This design was run with modified .lib files in place of the original ASAP7 PDK's. Gate delays, capacitances and power were changed (see the excerpt below), so these are not the results of the original ASAP7. The PDK's .lef, .gds and wire RC files are unchanged.

File: src/rtl/pc_sequencer_pkg.sv
// Shared encodings for the pc_sequencer block: FSM states and next-PC select codes.
package pc_sequencer_pkg;

    typedef enum logic [1:0] {
        S_RESET = 2'd0,
        S_RUN   = 2'd1,
        S_HALT  = 2'd2
    } state_e;

    typedef enum logic [2:0] {
        SEL_TRAP = 3'd0,
        SEL_MRET = 3'd1,
        SEL_TGT  = 3'd2,
        SEL_HOLD = 3'd3,
        SEL_SEQ  = 3'd4
    } sel_e;

endpackage

File: src/rtl/pc_next_sel.sv
// Combinational next-PC priority encoder: trap > mret > jump/taken branch > hold > sequential.
// With PC_MISALIGN_TRAP_EN defined, a target with bit1 set is turned into a trap.
module pc_next_sel
    import pc_sequencer_pkg::*;
#(
    parameter int OPD_WIDTH = 32,
    parameter int PC_WIDTH  = 12
) (
    input  logic                 i_stall,
    input  logic                 i_branch,
    input  logic                 i_jump,
    input  logic [OPD_WIDTH-1:0] i_comp_result,
    input  logic [OPD_WIDTH-1:0] i_alu_result,
    input  logic                 i_trap,
    input  logic                 i_mret,
    input  logic                 i_halt_req,
    output sel_e                 o_sel,
    output logic [PC_WIDTH-1:0]  o_target,
    output logic                 o_redirect,
    output logic                 o_misalign
);

    logic w_taken;
    logic w_unused;

    assign w_taken  = i_jump | (i_branch & (i_comp_result == OPD_WIDTH'(1)));
    assign o_target = {i_alu_result[PC_WIDTH-1:1], 1'b0};
    // Target bit0 and address bits above the PC are deliberately dropped.
    assign w_unused = ^{i_alu_result[OPD_WIDTH-1:PC_WIDTH], i_alu_result[0]};

    always_comb begin
        o_sel      = SEL_SEQ;
        o_redirect = 1'b1;
        o_misalign = 1'b0;
        if (i_trap) begin
            o_sel = SEL_TRAP;
        end else if (i_mret) begin
            o_sel = SEL_MRET;
        end else if (w_taken) begin
`ifdef PC_MISALIGN_TRAP_EN
            if (o_target[1]) begin
                o_sel      = SEL_TRAP;
                o_misalign = 1'b1;
            end else begin
                o_sel = SEL_TGT;
            end
`else
            o_sel = SEL_TGT;
`endif
        end else begin
            o_redirect = 1'b0;
            // A pending halt freezes the PC exactly like a stall.
            if (i_stall || i_halt_req) begin
                o_sel = SEL_HOLD;
            end else begin
                o_sel = SEL_SEQ;
            end
        end
    end

endmodule

File: src/rtl/pc_sequencer.sv
// Fetch PC register with trap/return (saved EPC) and a halt/resume FSM.
// Optional macro PC_MISALIGN_TRAP_EN adds the misalign output and misaligned-target trapping.
module pc_sequencer
    import pc_sequencer_pkg::*;
#(
    parameter int                   OPD_WIDTH    = 32,
    parameter int                   PC_WIDTH     = 12,
    parameter logic [PC_WIDTH-1:0]  RESET_VECTOR = '0,
    parameter int                   PC_INC       = 4
) (
    input  logic                 clk,
    input  logic                 rst,
    input  logic                 stall,
    input  logic                 branch,
    input  logic                 jump,
    input  logic [OPD_WIDTH-1:0] comp_result,
    input  logic [OPD_WIDTH-1:0] alu_result,
    input  logic                 trap,
    input  logic [PC_WIDTH-1:0]  trap_vector,
    input  logic                 mret,
    input  logic                 halt_req,
    input  logic                 resume,
    output logic [PC_WIDTH-1:0]  pc,
    output logic [OPD_WIDTH-1:0] pc_plus4,
    output logic                 pc_valid,
    output logic [PC_WIDTH-1:0]  epc,
    output logic                 halted
`ifdef PC_MISALIGN_TRAP_EN
    ,
    output logic                 misalign
`endif
);

    localparam logic [PC_WIDTH-1:0] PC_INC_W = PC_WIDTH'(PC_INC);
    localparam logic [PC_WIDTH-1:0] RESET_PLUS = RESET_VECTOR + PC_INC_W;

    state_e                r_state;
    state_e                w_state_next;
    logic [PC_WIDTH-1:0]   r_pc;
    logic [PC_WIDTH-1:0]   w_pc_next;
    logic [PC_WIDTH-1:0]   w_pc_next_inc;
    logic [OPD_WIDTH-1:0]  r_pc_plus4;
    logic [PC_WIDTH-1:0]   r_epc;
    logic [PC_WIDTH-1:0]   w_epc_next;
    logic                  r_misalign;
    logic                  w_misalign_next;

    sel_e                  w_sel;
    logic [PC_WIDTH-1:0]   w_target;
    logic                  w_redirect;
    logic                  w_misalign_hit;

    pc_next_sel #(
        .OPD_WIDTH (OPD_WIDTH),
        .PC_WIDTH  (PC_WIDTH)
    ) u_next_sel (
        .i_stall       (stall),
        .i_branch      (branch),
        .i_jump        (jump),
        .i_comp_result (comp_result),
        .i_alu_result  (alu_result),
        .i_trap        (trap),
        .i_mret        (mret),
        .i_halt_req    (halt_req),
        .o_sel         (w_sel),
        .o_target      (w_target),
        .o_redirect    (w_redirect),
        .o_misalign    (w_misalign_hit)
    );

    always_comb begin
        w_state_next    = r_state;
        w_pc_next       = r_pc;
        w_epc_next      = r_epc;
        w_misalign_next = 1'b0;
        case (r_state)
            S_RESET: w_state_next = S_RUN;
            S_RUN: begin
                case (w_sel)
                    SEL_TRAP: begin
                        w_pc_next  = trap_vector;
                        w_epc_next = r_pc;
                    end
                    SEL_MRET: w_pc_next = r_epc;
                    SEL_TGT:  w_pc_next = w_target;
                    SEL_HOLD: w_pc_next = r_pc;
                    default:  w_pc_next = r_pc + PC_INC_W;
                endcase
                w_misalign_next = w_misalign_hit;
                // A redirect wins the cycle; halt is taken later if still requested.
                if (halt_req && !w_redirect) begin
                    w_state_next = S_HALT;
                end
            end
            S_HALT: begin
                if (resume) begin
                    w_state_next = S_RUN;
                end
            end
            default: w_state_next = S_RESET;
        endcase
    end

    assign w_pc_next_inc = w_pc_next + PC_INC_W;

    always_ff @(posedge clk) begin
        if (rst) begin
            r_state    <= S_RESET;
            r_pc       <= RESET_VECTOR;
            r_pc_plus4 <= {{(OPD_WIDTH-PC_WIDTH){1'b0}}, RESET_PLUS};
            r_epc      <= '0;
            r_misalign <= 1'b0;
        end else begin
            r_state    <= w_state_next;
            r_pc       <= w_pc_next;
            r_pc_plus4 <= {{(OPD_WIDTH-PC_WIDTH){1'b0}}, w_pc_next_inc};
            r_epc      <= w_epc_next;
            r_misalign <= w_misalign_next;
        end
    end

    assign pc       = r_pc;
    assign pc_plus4 = r_pc_plus4;
    assign epc      = r_epc;
    assign pc_valid = (r_state == S_RUN);
    assign halted   = (r_state == S_HALT);

`ifdef PC_MISALIGN_TRAP_EN
    assign misalign = r_misalign;
`else
    logic w_unused_misalign;
    assign w_unused_misalign = r_misalign;
`endif

endmodule
File: config.mk
export PLATFORM = asap7
export DESIGN_NAME = pc_sequencer
export DESIGN_NICKNAME = d
export VERILOG_FILES = /design/src/rtl/pc_sequencer_pkg.sv /design/src/rtl/pc_next_sel.sv /design/src/rtl/pc_sequencer.sv
export SDC_FILE = /design/constraint.sdc
export NUM_CORES = 1
export LEC_CHECK = 0
export BC_NLDM_LIB_FILES = /design/modified/asap7sc7p5t_AO_RVT_FF_nldm_211120.lib /design/modified/asap7sc7p5t_INVBUF_RVT_FF_nldm_220122.lib /design/modified/asap7sc7p5t_OA_RVT_FF_nldm_211120.lib /design/modified/asap7sc7p5t_SIMPLE_RVT_FF_nldm_211120.lib /design/modified/asap7sc7p5t_SEQ_RVT_FF_nldm_220123.lib
export BUFFER_PORTS_ARGS = -buffer_cell BUFx2_ASAP7_75t_R
export CAP_MARGIN = 10
export CORE_UTILIZATION = 35
export CORNER = BC
export DETAILED_ROUTE_END_ITERATION = 8
export GPL_TIMING_DRIVEN = 1
export HOLD_SLACK_MARGIN = 8.0
export PLACE_DENSITY = 0.63
export SLEW_MARGIN = 0
export SYNTH_ARGS = -nofsm -noshare
export SYNTH_HDL_FRONTEND = slang
export SYNTH_SLANG_ARGS = --single-unit
File: constraint.sdc
# times in ps, capacitances in fF
create_clock -name clk -period 1432 [get_ports clk]
set_input_delay 429.6 -clock clk [delete_from_list [all_inputs] [get_ports clk]]
set_output_delay 429.6 -clock clk [all_outputs]
set_load 1 [all_outputs]
File: asap7_excerpts/config.mk
# From asap7/config.mk (excerpt)
# A value set with ?= is a default, which the design's own settings replace.
export DONT_USE_CELLS          = *x1p*_ASAP7* *xp*_ASAP7*
export DONT_USE_CELLS          += SDF* ICG*
export IO_PLACER_H             ?= M4
export IO_PLACER_V             ?= M5
export MIN_ROUTING_LAYER       ?= M2
export MIN_CLK_ROUTING_LAYER   ?= M4
export MAX_ROUTING_LAYER       ?= M7
File: asap7_excerpts/tech.lef
# From asap7/lef/asap7_tech_1x_201209.lef (excerpt)
LAYER M1
  TYPE ROUTING ;
  DIRECTION VERTICAL ;
  PITCH 0.036 ;
  WIDTH 0.018 ;
END M1
LAYER M2
  TYPE ROUTING ;
  DIRECTION HORIZONTAL ;
  WIDTH 0.018 ;
  PITCH 0.045 0.036 ;
END M2
LAYER M3
  TYPE ROUTING ;
  DIRECTION VERTICAL ;
  PITCH 0.036 ;
  WIDTH 0.018 ;
END M3
LAYER M4
  TYPE ROUTING ;
  DIRECTION HORIZONTAL ;
  PITCH 0.048 ;
  WIDTH 0.024 ;
END M4
LAYER M5
  TYPE ROUTING ;
  DIRECTION VERTICAL ;
  PITCH 0.048 ;
  WIDTH 0.024 ;
END M5
LAYER M6
  TYPE ROUTING ;
  DIRECTION HORIZONTAL ;
  PITCH 0.064 ;
  WIDTH 0.032 ;
END M6
LAYER M7
  TYPE ROUTING ;
  DIRECTION VERTICAL ;
  PITCH 0.064 ;
  WIDTH 0.032 ;
  TYPE ROUTING ;
  DIRECTION VERTICAL ;
END M7
# From asap7/lef/asap7sc7p5t_28_R_1x_220121a.lef (excerpt)
SITE asap7sc7p5t
  CLASS CORE ;
  SIZE 0.054 BY 0.270 ;
END asap7sc7p5t
File: asap7_excerpts/setRC.tcl
# From asap7/setRC.tcl (excerpt)
# kohm/um and fF/um, for estimates until the routed wires are extracted.
set_layer_rc -layer M2 -resistance 4.62311E-02 -capacitance 1.84542E-01
set_layer_rc -layer M3 -resistance 3.63251E-02 -capacitance 1.53955E-01
set_layer_rc -layer M4 -resistance 2.03083E-02 -capacitance 1.89434E-01
set_layer_rc -layer M5 -resistance 1.93005E-02 -capacitance 1.71593E-01
set_layer_rc -layer M6 -resistance 1.18619E-02 -capacitance 1.76146E-01
set_layer_rc -layer M7 -resistance 1.25311E-02 -capacitance 1.47030E-01
set_wire_rc -signal -resistance 3.23151E-02 -capacitance 1.73323E-01
set_wire_rc -clock -resistance 5.13971E-02 -capacitance 1.44549E-01
File: asap7_excerpts/modified/cells.lib
/* Modified .lib (not the original ASAP7 values) */
/* Excerpt of the modified library that the flow read. It holds, for a selection of cell families,
   the type with the most total area after synthesis. Some cells of the worst setup path after
   layout are included. Delay tables are given for some arcs of that path, cut to the rows and
   columns near its slews and loads. Of an arc's conditions, only those that set its delay on the
   path are kept. Further tables are examples, with their first few index points only. All files
   have the units and conditions of the first. Other cells, attributes and tables are omitted. */
/* /design/modified/asap7sc7p5t_AO_RVT_FF_nldm_211120.lib (modified) */
library (asap7sc7p5t_AO_RVT_FF_nldm_211120) {
  delay_model : table_lookup;
  capacitive_load_unit (1,ff);
  leakage_power_unit : "1pW";
  time_unit : "1ps";
  voltage_unit : "1V";
  nom_voltage : 0.77;
  lu_table_template (delay_template_7x7_x1) {
    variable_1 : input_net_transition;
    variable_2 : total_output_net_capacitance;
  }
  cell (AO221x1_ASAP7_75t_R) {
    area : 0.1458;
    leakage_power () {
      value : 45.0278;
    }
    pin (Y) {
      direction : output;
      function : "(A1 * A2) + (B1 * B2) + (C)";
      max_capacitance : 46.08;
    }
    pin (A1) {
      direction : input;
      capacitance : 0.48769;
    }
    pin (A2) {
      direction : input;
      capacitance : 0.455897;
    }
    pin (B1) {
      direction : input;
      capacitance : 0.530505;
    }
    pin (B2) {
      direction : input;
      capacitance : 0.499955;
    }
    pin (C) {
      direction : input;
      capacitance : 0.497003;
    }
  }
  cell (AOI221x1_ASAP7_75t_R) {
    area : 0.20412;
    pin (Y) {
      direction : output;
      function : "(!A1 * !B1 * !C) + (!A1 * !B2 * !C) + (!A2 * !B1 * !C) + (!A2 * !B2 * !C)";
      max_capacitance : 46.08;
      timing () {
        related_pin : "A1";
        timing_sense : negative_unate;
        timing_type : combinational;
        when : "(A2 * !B1 * !B2 * !C)";
        cell_fall (delay_template_7x7_x1) {
          index_1 ("20, 40, 80");
          index_2 ("0.72, 1.44");
          values ( \
            "24.9521, 29.4076", \
            "32.2678, 37.7914", \
            "42.0989, 49.2633" \
          );
        }
      }
    }
    pin (A1) {
      direction : input;
      capacitance : 0.907367;
    }
    pin (A2) {
      direction : input;
      capacitance : 0.864629;
    }
    pin (B1) {
      direction : input;
      capacitance : 0.909594;
    }
    pin (B2) {
      direction : input;
      capacitance : 0.871594;
    }
    pin (C) {
      direction : input;
      capacitance : 0.886607;
    }
  }
}
/* /design/modified/asap7sc7p5t_INVBUF_RVT_FF_nldm_220122.lib (modified) */
library (asap7sc7p5t_INVBUF_RVT_FF_nldm_211120) {
  lu_table_template (delay_template_7x7_x1) {
    variable_1 : input_net_transition;
    variable_2 : total_output_net_capacitance;
  }
  power_lut_template (power_template_7x7_x1) {
    variable_1 : input_transition_time;
    variable_2 : total_output_net_capacitance;
  }
  cell (BUFx2_ASAP7_75t_R) {
    area : 0.0729;
    leakage_power () {
      value : 61.7548;
    }
    pin (Y) {
      direction : output;
      function : "A";
      max_capacitance : 92.16;
      timing () {
        related_pin : "A";
        timing_sense : positive_unate;
        timing_type : combinational;
        cell_fall (delay_template_7x7_x1) {
          index_1 ("5, 10");
          index_2 ("1.44, 2.88");
          values ( \
            "17.4136, 20.2872", \
            "19.5429, 22.4186" \
          );
        }
      }
      internal_power () {
        related_pin : "A";
        rise_power (power_template_7x7_x1) {
          index_1 ("5, 10, 20");
          index_2 ("1.44, 2.88, 5.76");
          values ( \
            "0.25685, 0.268571, 0.281012", \
            "0.249162, 0.259368, 0.271212", \
            "0.242634, 0.249765, 0.256109" \
          );
        }
      }
    }
    pin (A) {
      direction : input;
      capacitance : 0.536649;
    }
  }
  cell (INVx1_ASAP7_75t_R) {
    area : 0.04374;
    leakage_power () {
      value : 17.2866;
    }
    pin (Y) {
      direction : output;
      function : "!A";
      max_capacitance : 46.08;
      timing () {
        related_pin : "A";
        timing_sense : negative_unate;
        timing_type : combinational;
        cell_rise (delay_template_7x7_x1) {
          index_1 ("5, 10, 20");
          index_2 ("0.72, 1.44");
          values ( \
            "4.27289, 5.8976", \
            "5.48885, 7.2811", \
            "7.20966, 9.59032" \
          );
        }
      }
    }
    pin (A) {
      direction : input;
      capacitance : 0.820459;
    }
  }
}
/* /design/modified/asap7sc7p5t_OA_RVT_FF_nldm_211120.lib (modified) */
library (asap7sc7p5t_OA_RVT_FF_nldm_211120) {
  lu_table_template (delay_template_7x7_x1) {
    variable_1 : input_net_transition;
    variable_2 : total_output_net_capacitance;
  }
  cell (OA211x2_ASAP7_75t_R) {
    area : 0.11664;
    leakage_power () {
      value : 109.87;
    }
    pin (Y) {
      direction : output;
      function : "(A1 * B * C) + (A2 * B * C)";
      max_capacitance : 92.16;
    }
    pin (A1) {
      direction : input;
      capacitance : 0.562813;
    }
    pin (A2) {
      direction : input;
      capacitance : 0.593236;
    }
    pin (B) {
      direction : input;
      capacitance : 0.454498;
    }
    pin (C) {
      direction : input;
      capacitance : 0.465151;
    }
  }
  cell (OAI21x1_ASAP7_75t_R) {
    area : 0.11664;
    pin (Y) {
      direction : output;
      function : "(!A1 * !A2) + (!B)";
      max_capacitance : 46.08;
      timing () {
        related_pin : "B";
        timing_sense : negative_unate;
        timing_type : combinational;
        when : "(!A1 * A2)";
        cell_rise (delay_template_7x7_x1) {
          index_1 ("20, 40, 80");
          index_2 ("0.72, 1.44");
          values ( \
            "8.93596, 11.0517", \
            "11.7448, 14.6219", \
            "15.7173, 19.4964" \
          );
        }
      }
    }
    pin (A1) {
      direction : input;
      capacitance : 1.28878;
    }
    pin (A2) {
      direction : input;
      capacitance : 1.12208;
    }
    pin (B) {
      direction : input;
      capacitance : 1.43405;
    }
  }
}
/* /design/modified/asap7sc7p5t_SIMPLE_RVT_FF_nldm_211120.lib (modified) */
library (asap7sc7p5t_SIMPLE_RVT_FF_nldm_250407) {
  lu_table_template (delay_template_7x7) {
    variable_1 : input_net_transition;
    variable_2 : total_output_net_capacitance;
  }
  power_lut_template (power_template_7x7) {
    variable_1 : input_transition_time;
    variable_2 : total_output_net_capacitance;
  }
  cell (AND2x2_ASAP7_75t_R) {
    area : 0.08748;
    cell_leakage_power : 89.5617;
    leakage_power () {
      value : 89.5617;
    }
    pin (Y) {
      direction : output;
      function : "(A * B)";
      max_capacitance : 92.16;
      timing () {
        related_pin : "A";
        timing_sense : positive_unate;
        timing_type : combinational;
        cell_rise (delay_template_7x7) {
          index_1 ("5, 10");
          index_2 ("1.44, 2.88, 5.76");
          values ( \
            "13.6336, 15.9681, 19.9951", \
            "14.5436, 16.8759, 20.8976" \
          );
        }
      }
      internal_power () {
        related_pin : "B";
        rise_power (power_template_7x7) {
          index_1 ("5, 10, 20");
          index_2 ("1.44, 2.88");
          values ( \
            "0.513952, 0.531115", \
            "0.50618, 0.521182", \
            "0.4964, 0.505679" \
          );
        }
      }
    }
    pin (A) {
      direction : input;
      capacitance : 0.446766;
    }
    pin (B) {
      direction : input;
      capacitance : 0.455839;
    }
  }
  cell (NAND2x1_ASAP7_75t_R) {
    area : 0.08748;
    cell_leakage_power : 38.7021;
    leakage_power () {
      value : 38.7021;
    }
    pin (Y) {
      direction : output;
      function : "(!A) + (!B)";
      max_capacitance : 46.08;
      timing () {
        related_pin : "A";
        timing_sense : negative_unate;
        timing_type : combinational;
        cell_rise (delay_template_7x7) {
          index_1 ("5, 10");
          index_2 ("0.72, 1.44, 2.88");
          values ( \
            "8.76308, 11.0256, 15.4237", \
            "10.6152, 12.8913, 17.3193" \
          );
        }
      }
    }
    pin (A) {
      direction : input;
      capacitance : 1.23004;
    }
    pin (B) {
      direction : input;
      capacitance : 1.23183;
    }
  }
  cell (NOR2x1_ASAP7_75t_R) {
    area : 0.08748;
    cell_leakage_power : 50.4602;
    leakage_power () {
      value : 50.4602;
    }
    pin (Y) {
      direction : output;
      function : "(!A * !B)";
      max_capacitance : 46.08;
    }
    pin (A) {
      direction : input;
      capacitance : 1.14391;
    }
    pin (B) {
      direction : input;
      capacitance : 1.1594;
    }
  }
  cell (NOR3x1_ASAP7_75t_R) {
    area : 0.16038;
    pin (Y) {
      direction : output;
      function : "(!A * !B * !C)";
      max_capacitance : 46.08;
      timing () {
        related_pin : "B";
        timing_sense : negative_unate;
        timing_type : combinational;
        cell_rise (delay_template_7x7) {
          index_1 ("20, 40");
          index_2 ("2.88, 5.76");
          values ( \
            "17.5859, 25.1534", \
            "21.0276, 29.6446" \
          );
        }
      }
    }
    pin (A) {
      direction : input;
      capacitance : 1.50699;
    }
    pin (B) {
      direction : input;
      capacitance : 1.46631;
    }
    pin (C) {
      direction : input;
      capacitance : 1.42506;
    }
  }
  cell (OR3x1_ASAP7_75t_R) {
    area : 0.08748;
    cell_leakage_power : 44.4121;
    leakage_power () {
      value : 44.4121;
    }
    pin (Y) {
      direction : output;
      function : "(A) + (B) + (C)";
      max_capacitance : 46.08;
    }
    pin (A) {
      direction : input;
      capacitance : 0.594862;
    }
    pin (B) {
      direction : input;
      capacitance : 0.558;
    }
    pin (C) {
      direction : input;
      capacitance : 0.588104;
    }
  }
  cell (OR5x1_ASAP7_75t_R) {
    area : 0.11664;
    pin (Y) {
      direction : output;
      function : "(A) + (B) + (C) + (D) + (E)";
      max_capacitance : 46.08;
      timing () {
        related_pin : "B";
        timing_sense : positive_unate;
        timing_type : combinational;
        cell_fall (delay_template_7x7) {
          index_1 ("20, 40, 80, 160");
          index_2 ("1.44, 2.88");
          values ( \
            "43.9642, 50.6459", \
            "49.2896, 56.0257", \
            "57.4776, 64.4016", \
            "70.8028, 77.9069" \
          );
        }
      }
    }
    pin (A) {
      direction : input;
      capacitance : 0.516279;
    }
    pin (B) {
      direction : input;
      capacitance : 0.475455;
    }
    pin (C) {
      direction : input;
      capacitance : 0.473631;
    }
    pin (D) {
      direction : input;
      capacitance : 0.474001;
    }
    pin (E) {
      direction : input;
      capacitance : 0.511101;
    }
  }
  cell (TIELOx1_ASAP7_75t_R) {
    area : 0.04374;
    cell_leakage_power : 1.59875;
    leakage_power () {
      value : 1.59875;
    }
    pin (L) {
      direction : output;
      function : "0";
    }
  }
  cell (XNOR2x2_ASAP7_75t_R) {
    area : 0.16038;
    cell_leakage_power : 131.21;
    leakage_power () {
      value : 131.21;
    }
    pin (Y) {
      direction : output;
      function : "(A * B) + (!A * !B)";
      max_capacitance : 92.16;
      timing () {
        related_pin : "A";
        timing_sense : non_unate;
        timing_type : combinational;
        cell_rise (delay_template_7x7) {
          index_1 ("5, 10");
          index_2 ("1.44, 2.88");
          values ( \
            "26.9559, 29.9035", \
            "28.4579, 31.4125" \
          );
        }
      }
    }
    pin (A) {
      direction : input;
      capacitance : 1.21211;
    }
    pin (B) {
      direction : input;
      capacitance : 1.13606;
    }
  }
}
/* /design/modified/asap7sc7p5t_SEQ_RVT_FF_nldm_220123.lib (modified) */
library (asap7sc7p5t_SEQ_RVT_FF_nldm_220123) {
  lu_table_template (delay_template_7x7) {
    variable_1 : input_net_transition;
    variable_2 : total_output_net_capacitance;
  }
  power_lut_template (passive_power_template_7x1) {
    variable_1 : input_transition_time;
  }
  cell (DFFHQNx1_ASAP7_75t_R) {
    area : 0.2916;
    leakage_power () {
      value : 114.53;
    }
    pin (QN) {
      direction : output;
      function : "IQN";
      max_capacitance : 46.08;
      timing () {
        related_pin : "CLK";
        timing_sense : non_unate;
        timing_type : rising_edge;
        cell_rise (delay_template_7x7) {
          index_1 ("5, 10, 20");
          index_2 ("0.72, 1.44, 2.88");
          values ( \
            "50.6324, 55.6293, 63.7993", \
            "52.9917, 57.929, 66.1083", \
            "56.8376, 61.8375, 70.006" \
          );
        }
      }
    }
    pin (CLK) {
      direction : input;
      capacitance : 0.558551;
      internal_power () {
        when : "(!D * !QN)";
        fall_power (passive_power_template_7x1) {
          index_1 ("5, 10, 20");
          values ( \
            "0.678842, 0.673363, 0.668486" \
          );
        }
      }
    }
    pin (D) {
      direction : input;
      capacitance : 0.664844;
    }
    ff (IQN,IQNN) {
      clocked_on : "CLK";
      next_state : "!D";
    }
  }
}
# results with the modified .lib
* Yosys cells after proc, flatten, opt, wreduce, memory -nomap -nowiden
Index checks and enable logic that the tools add are counted.
** Word-level totals
- Input port bits :: 85
- Flip-flop bits (word level) :: 58
** Cells by class
- Bitwise logic cells :: 2
- Reductions and logical operators :: 7
- Equal/unequal tests :: 8
- Multiplexer cells :: 12
- $add $sub $neg :: 2
** Operator list (number)
- case mux 12 bit (4 select lines) :: 1
- equality test 32 x 1 -> 1 bit, second input constant :: 1
- adder 12 x 3 -> 12 bit, second input constant :: 2
- 2-to-1 mux 12 bit :: 1
- 2-to-1 mux 3 bit :: 4
- equality test 3 x 2 -> 1 bit, second input constant :: 2
- case mux 2 bit (3 select lines) :: 1
- 2-to-1 mux 2 bit :: 2
- AND reduction 2 bit :: 2
- equality test 3 x 1 -> 1 bit, second input constant :: 1
- logical NOT 3 bit :: 1
- 2-to-1 mux 1 bit :: 3
- equality test 2 x 1 -> 1 bit, second input constant :: 1
- equality test 2 bit, second input constant :: 1
- logical NOT 2 bit :: 1
- != test 2 x 1 -> 1 bit, second input constant :: 1
- != test 2 bit, second input constant :: 1
- bitwise AND 1 bit :: 1
- logical AND 1 bit :: 1
- logical NOT 1 bit :: 1
- logical OR 1 bit :: 1
- bitwise OR 1 bit :: 1

* Longest topological paths before layout
- Word-level depth :: 10
- Depth in mapped cells :: 12
- Depth with buffers taken out :: 10

* Modules after synthesis
Synthesis repeated with hierarchy kept, for this count alone.
** Second synthesis, totals
- Cell total of the unflattened synthesis :: 350
- Area total of the unflattened synthesis :: 38.914 µm²
** By module, submodules not included
- pc_sequencer :: times used 1, area an instance 35.225 µm², cells each 307
- pc_next_sel :: times used 1, area an instance 3.689 µm², cells each 43

* Least setup slack after synthesis
No wires, ideal clock.
- Kind :: in2reg
- From :: in comp_result[29]
- To :: reg r_pc_plus4[11] (netlist: pc_plus4[11])
- Data required time :: 1411.0 ps
- Stages on the path :: 11
- Setup slack :: 647.9 ps
- Setup time :: 21.0 ps
- Arrival time :: 763.1 ps
- Path through :: OR4x1 > OR5x1 > NOR3x1 > AO21x1 > BUFx6f > AOI221x1 > AO221x2 > OR4x1 > BUFx6f > OR5x1 > OAI21x1
** Between the ends
- Longest elaborated chain between the ends :: 10
- Elaborated cells on any way between the ends :: 13
- Those cells by class :: 1 x add/sub; 4 x eq/ne; 5 x mux; 2 x bitwise; 1 x reduce/logical
** RTL lines
- start, declared :: RTL line pc_sequencer.sv:16 : input logic [OPD_WIDTH-1:0] comp_result,
- equality test 32 x 1 -> 1 bit * :: RTL line pc_next_sel.sv:26 : assign w_taken = i_jump | (i_branch & (i_comp_result == OPD_WIDTH'(1)));
- bitwise AND 1 bit * :: RTL line pc_next_sel.sv:26
- bitwise OR 1 bit * :: RTL line pc_next_sel.sv:26
- 2-to-1 mux 3 bit * :: RTL line pc_next_sel.sv:39 : end else if (w_taken) begin
- 2-to-1 mux 3 bit * :: RTL line pc_next_sel.sv:37 : end else if (i_mret) begin
- 2-to-1 mux 3 bit * :: RTL line pc_next_sel.sv:35 : if (i_trap) begin
- equality test 3 x 2 -> 1 bit (tied with other cells) :: RTL line pc_sequencer.sv:79 : case (w_sel)
- case mux 12 bit (4 select lines) * :: RTL line pc_sequencer.sv:79
- 2-to-1 mux 12 bit * :: RTL line pc_sequencer.sv:76 : case (r_state)
- adder 12 x 3 -> 12 bit * :: RTL line pc_sequencer.sv:104 : assign w_pc_next_inc = w_pc_next + PC_INC_W;
- end signal, assigned :: RTL line pc_sequencer.sv:110 : r_pc_plus4 <= {{(OPD_WIDTH-PC_WIDTH){1'b0}}, RESET_PLUS};
- end signal, assigned :: RTL line pc_sequencer.sv:116 : r_pc_plus4 <= {{(OPD_WIDTH-PC_WIDTH){1'b0}}, w_pc_next_inc};
- end, declared :: RTL line pc_sequencer.sv:42 : logic [OPD_WIDTH-1:0] r_pc_plus4;
Every way passes the cells marked *; elsewhere a longest branch is shown, timed or not.
A chain may end at the register's enable or synchronous reset.

* Worst setup path after layout
Ends and elaborated chain as after synthesis.

* Use of the excerpt's cells after synthesis
** Instances and area
- DFFHQNx1 :: number 36, area of all instances 10.498 µm²
- BUFx2 :: number 36, area of all instances 2.624 µm²
- AND2x2 :: number 26, area of all instances 2.274 µm²
- INVx1 :: number 48, area of all instances 2.100 µm²
- OA211x2 :: number 15, area of all instances 1.750 µm²
- NAND2x1 :: number 19, area of all instances 1.662 µm²
- NOR2x1 :: number 17, area of all instances 1.487 µm²
- AO221x1 :: number 10, area of all instances 1.458 µm²
- OR3x1 :: number 15, area of all instances 1.312 µm²
- AOI221x1 :: number 3, area of all instances 0.612 µm²
- NOR3x1 :: number 3, area of all instances 0.481 µm²
- XNOR2x2 :: number 3, area of all instances 0.481 µm²
- OAI21x1 :: number 4, area of all instances 0.467 µm²
- OR5x1 :: number 3, area of all instances 0.350 µm²
- TIELOx1 :: number 1, area of all instances 0.044 µm²
- types not in the excerpt (14) :: number 84, area of all instances 8.952 µm²
- total :: number 323, area of all instances 36.552 µm²

* Cell delays on the worst setup path of the routed design
Loads are pin plus wire capacitance. Wire resistance can move a delay away from a plain table lookup.
** Launch
- Kind :: in2reg
- Arrival at the input port :: 429.6 ps
** Arcs
- BUFx2 :: arc A -> Y, edge in and out fall -> fall, input wire delay 0.1 ps, input slew 0.2 ps, fanout 1, load 0.66 fF, cell delay 13.8 ps, arrival at the output 443.5 ps
- OR4x1 :: arc D -> Y, edge in and out fall -> fall, input wire delay 0.1 ps, input slew 6.5 ps, fanout 1, load 0.60 fF, cell delay 32.8 ps, arrival at the output 476.3 ps
- OR5x1 :: arc E -> Y, edge in and out fall -> fall, input wire delay 0.0 ps, input slew 11.8 ps, fanout 2, load 2.35 fF, cell delay 50.6 ps, arrival at the output 527.0 ps
- NOR3x1 :: arc B -> Y, edge in and out fall -> rise, input wire delay 0.2 ps, input slew 26.6 ps, fanout 7, load 5.05 fF, cell delay 24.4 ps, arrival at the output 551.6 ps
- AO21x1 :: arc A2 -> Y, edge in and out rise -> rise, input wire delay 0.8 ps, input slew 38.4 ps, fanout 8, load 8.05 fF, cell delay 56.5 ps, arrival at the output 608.8 ps
- AOI221x1 :: arc A1 -> Y, edge in and out rise -> fall, input wire delay 1.7 ps, input slew 78.6 ps, fanout 1, load 0.65 fF, cell delay 41.1 ps, arrival at the output 651.6 ps
- AO221x2 :: arc C -> Y, edge in and out fall -> fall, input wire delay 0.1 ps, input slew 45.7 ps, fanout 3, load 3.15 fF, cell delay 55.8 ps, arrival at the output 707.5 ps
- OR4x1 :: arc C -> Y, edge in and out fall -> fall, input wire delay 0.2 ps, input slew 23.4 ps, fanout 7, load 8.01 fF, cell delay 63.2 ps, arrival at the output 771.0 ps
- OR5x1 :: arc B -> Y, edge in and out fall -> fall, input wire delay 1.4 ps, input slew 62.4 ps, fanout 1, load 1.54 fF, cell delay 54.3 ps, arrival at the output 826.7 ps
- OAI21x1 :: arc B -> Y, edge in and out fall -> rise, input wire delay 0.1 ps, input slew 21.7 ps, fanout 1, load 0.74 fF, cell delay 9.2 ps, arrival at the output 836.0 ps
** At the end point
- Arrival time :: 836.1 ps
- Data required time :: 1471.2 ps
- Setup slack :: 635.1 ps

# results with the modified .lib
==> impl_metrics.toml <==
[outcome]
status = "complete, no violations"

[clock_tree]
cts_tree = "built"
cts_root_buf = "BUFx2"
htree_levels = 2
cts_resized = 0
cts_sinks = 36
path_clk_slew_ps = 39
clock_latency_ps = 54
cts_buffer_depth = 2
cts_buffers = 5
cts_setup_buffers = 0
hold_buffers = 0

[logic_synthesis]
ys_types = 29
async_reset_ff_frac = 0
avgSynthCellArea_um2 = 0.113
synth_top_cell_area_share = 0.287
synthFlopType = "DFFHQNx1"
synth.area.top_cells = "DFFHQNx1 (29%), BUFx2 (7.2%), AND2x2 (6.2%), AND3x1 (5.7%), INVx1 (5.7%)"
ys_warn_count = 1
seq_area_frac_synth = 0.287
postSynthCellCount = 323
synth_seq_cells = 36
ys_top_cells_by_count = "INVx1 (48), BUFx2 (36), DFFHQNx1 (36)"
synth_most_common_cell = "INVx1"
syn_area_um2 = 36.6
yosysTopAreaCell = "DFFHQNx1"

[power_and_ir_drop]
leakage_nw = 19.7
power_frac_seq = 0.441
swShare = 0.337
p_int_mw = 0.0604
clock_power_share = 0.252
pwr-share-comb = 0.307
powerDensity_mw_per_mm2 = 2040
ir_drop_mv = 0.650
switchingPower_mw = 0.0308

[setup_path]
slowest_delay_ps = 63
crit_slowest_cell = "OR4x1"
timing.rr.end = "pc_plus4[11]"
path_cells = "BUFx2 -> OR4x1 -> OR5x1 -> NOR3x1 -> AO21x1 -> AOI221x1 -> AO221x2 -> OR4x1 -> OR5x1 -> OAI21x1"
reg2reg_depth = 8
critPathKind = "in -> reg"
crit_family = "simple AND/OR/NAND/NOR gates"
path_max_fanout = 8
ff2ff_setup_slack_ps = 997
crit_buf_inv = 1
r2r-start = "r_state[1]"
cp-start-kind = "input pin"
cp.required_ps = 1471
cp.arrival_ps = 836
end_kind = "register"

[detailed_routing]
drc = 0
detail_route.wl_per_cell_um = 1.91
num_vias = 3112
avgViaCountPerCell = 6.39
ant_nets = 0
drt-total-wl_um = 928
dr.pass1.iters = 3
drt_iter0_markers = 71

[hold_path]
min_to = "pc[1]"
min-delay-start = "pc[1]"
holdPathStages = 2
holdCritPathClass = "reg -> reg"

[floorplan]
core-area_um2 = 101
die_x_um = 12.2
start_util = 0.360
num_rows = 37
pin_count = 143
die_area_um2 = 149
die_height_um = 12.2

[sta]
min_period_over_period = 0.556
setup_viol = 0
slew_headroom = 0.365
worst_slew_pin_slew_ps = 203
clock_skew_ps = 6.15
drv_slew = 0
period_needed_ps = 797
rsz0062_at_grt = "no"
finalSetupTns_ps = 0
fmax_mhz = 1250
hold_viol = 0

[run]
cap_violations = 0

[grt]
grt-ovfl-total = 0
first_global_vias = 3023
grt_first_pass_wirelength_mm = 1.44
grt_max_degree = 25
grt_usage = 0.0745

[placed_design]
hpwlAfterDp_um = 749
port_buffers = 101
gp_congestion = 0.593
dpl_cell_area_um2 = 44.0
placed_cells = 479

[cells_and_area]
finalNonFillerCells = 487
syn_to_final_growth_pct = 22.1
design_area_um2 = 44.6
multiInputGateArea_um2 = 21.0
diodes = 0
nNetsFinal = 497
drive_gt1_frac = 0.419
seq_area_um2 = 10.5
n_fill_cell = 551
## cells by family (layout without fill, tap and decap cells)
logic type,count (synthesis),count (layout),share of synthesized area
buffers and inverters,86,157,0.137
flip-flops,36,36,0.287
XOR/XNOR,6,6,0.0263
AND/OR/NAND/NOR,123,123,0.307
other,1,20,0.00120
AO/OA/AOI/OAI,71,71,0.241
## placed cells by master (no fill, tap or decap), types with 4 or more instances in the layout
cell / instances
AND2x2: 26
AND3x1: 24
AO21x1: 14
AO221x1: 10
AOI21x1: 7
AOI22x1: 5
BUFx2: 106
DFFHQNx1: 36
INVx1: 48
NAND2x1: 19
NOR2x1: 17
OA211x2: 15
OA21x2: 6
OAI21x1: 4
OR2x2: 6
OR3x1: 15
OR4x1: 10
TIELOx1: 20
## per-layer routing
metal	up-vias	GRT usage	wire, µm
M1	1237	-	-
M2	1598	0.156	345
M3	225	0.142	415
M4	52	0.0428	123
M5	0	0.0252	43
M6	0	0	0
M7	-	0	0
## worst reg2reg max path: stages (launching register included)
cell,delay [ps]
DFFHQNx1,83
NAND2x1,59
INVx1,52
OA211x2,58
OA211x2,35
OA211x2,27
AO221x2,48
OR5x1,51
OAI21x1,9
## power groups by stage
stage,Clock (mW),Combinational [mW],Sequential (mW)
floorplan,0,0.0205,0.0412
global placement,0,0.0278,0.0415
detailed placement,0,0.0280,0.0415
CTS,0.0234,0.0281,0.0402
global route,0.0245,0.0294,0.0404
finish,0.0230,0.0280,0.0402
## worst max-delay path by stage
stage,startpoint,end,depth (start not counted)
6_report,comp_result[29],pc_plus4[11],10
2_1_floorplan,comp_result[29],pc_plus4[11],11
4_1_cts,comp_result[29],pc_plus4[11],10
3_5_place_dp,comp_result[29],pc_plus4[11],10
5_1_grt,comp_result[29],pc_plus4[11],10
3_3_place_gp,comp_result[29],pc_plus4[11],10
## metrics by stage
step	hold WS (ps)	utilization	power, mW	setup slack [ps]
after floorplan	69.8	-	0.0617	648
after global routing	77.6	0.440	0.0943	626
final	76.2	0.440	0.0912	635
after CTS	76.3	0.440	0.0916	638
after global placement	71.7	0.434	0.0693	581
after detailed placement	72.3	0.434	0.0695	580
## flip-flops by register name (all words and copies together), names as in the netlist
name,flops
epc,12
pc,12
pc_plus4,10
r_state,2
## cell type report
cell class	instances	share of cell area
Multi-Input combinational cell	200	0.471
Inverter	48	0.0471
Clock buffer	5	0.00817
Tap cell	74	0.0484
Sequential cell	36	0.235
Timing Repair Buffer	101	0.165
Tie cell	20	0.0196
Clock inverter	3	0.00588
Power figures use the tool's default switching activity.
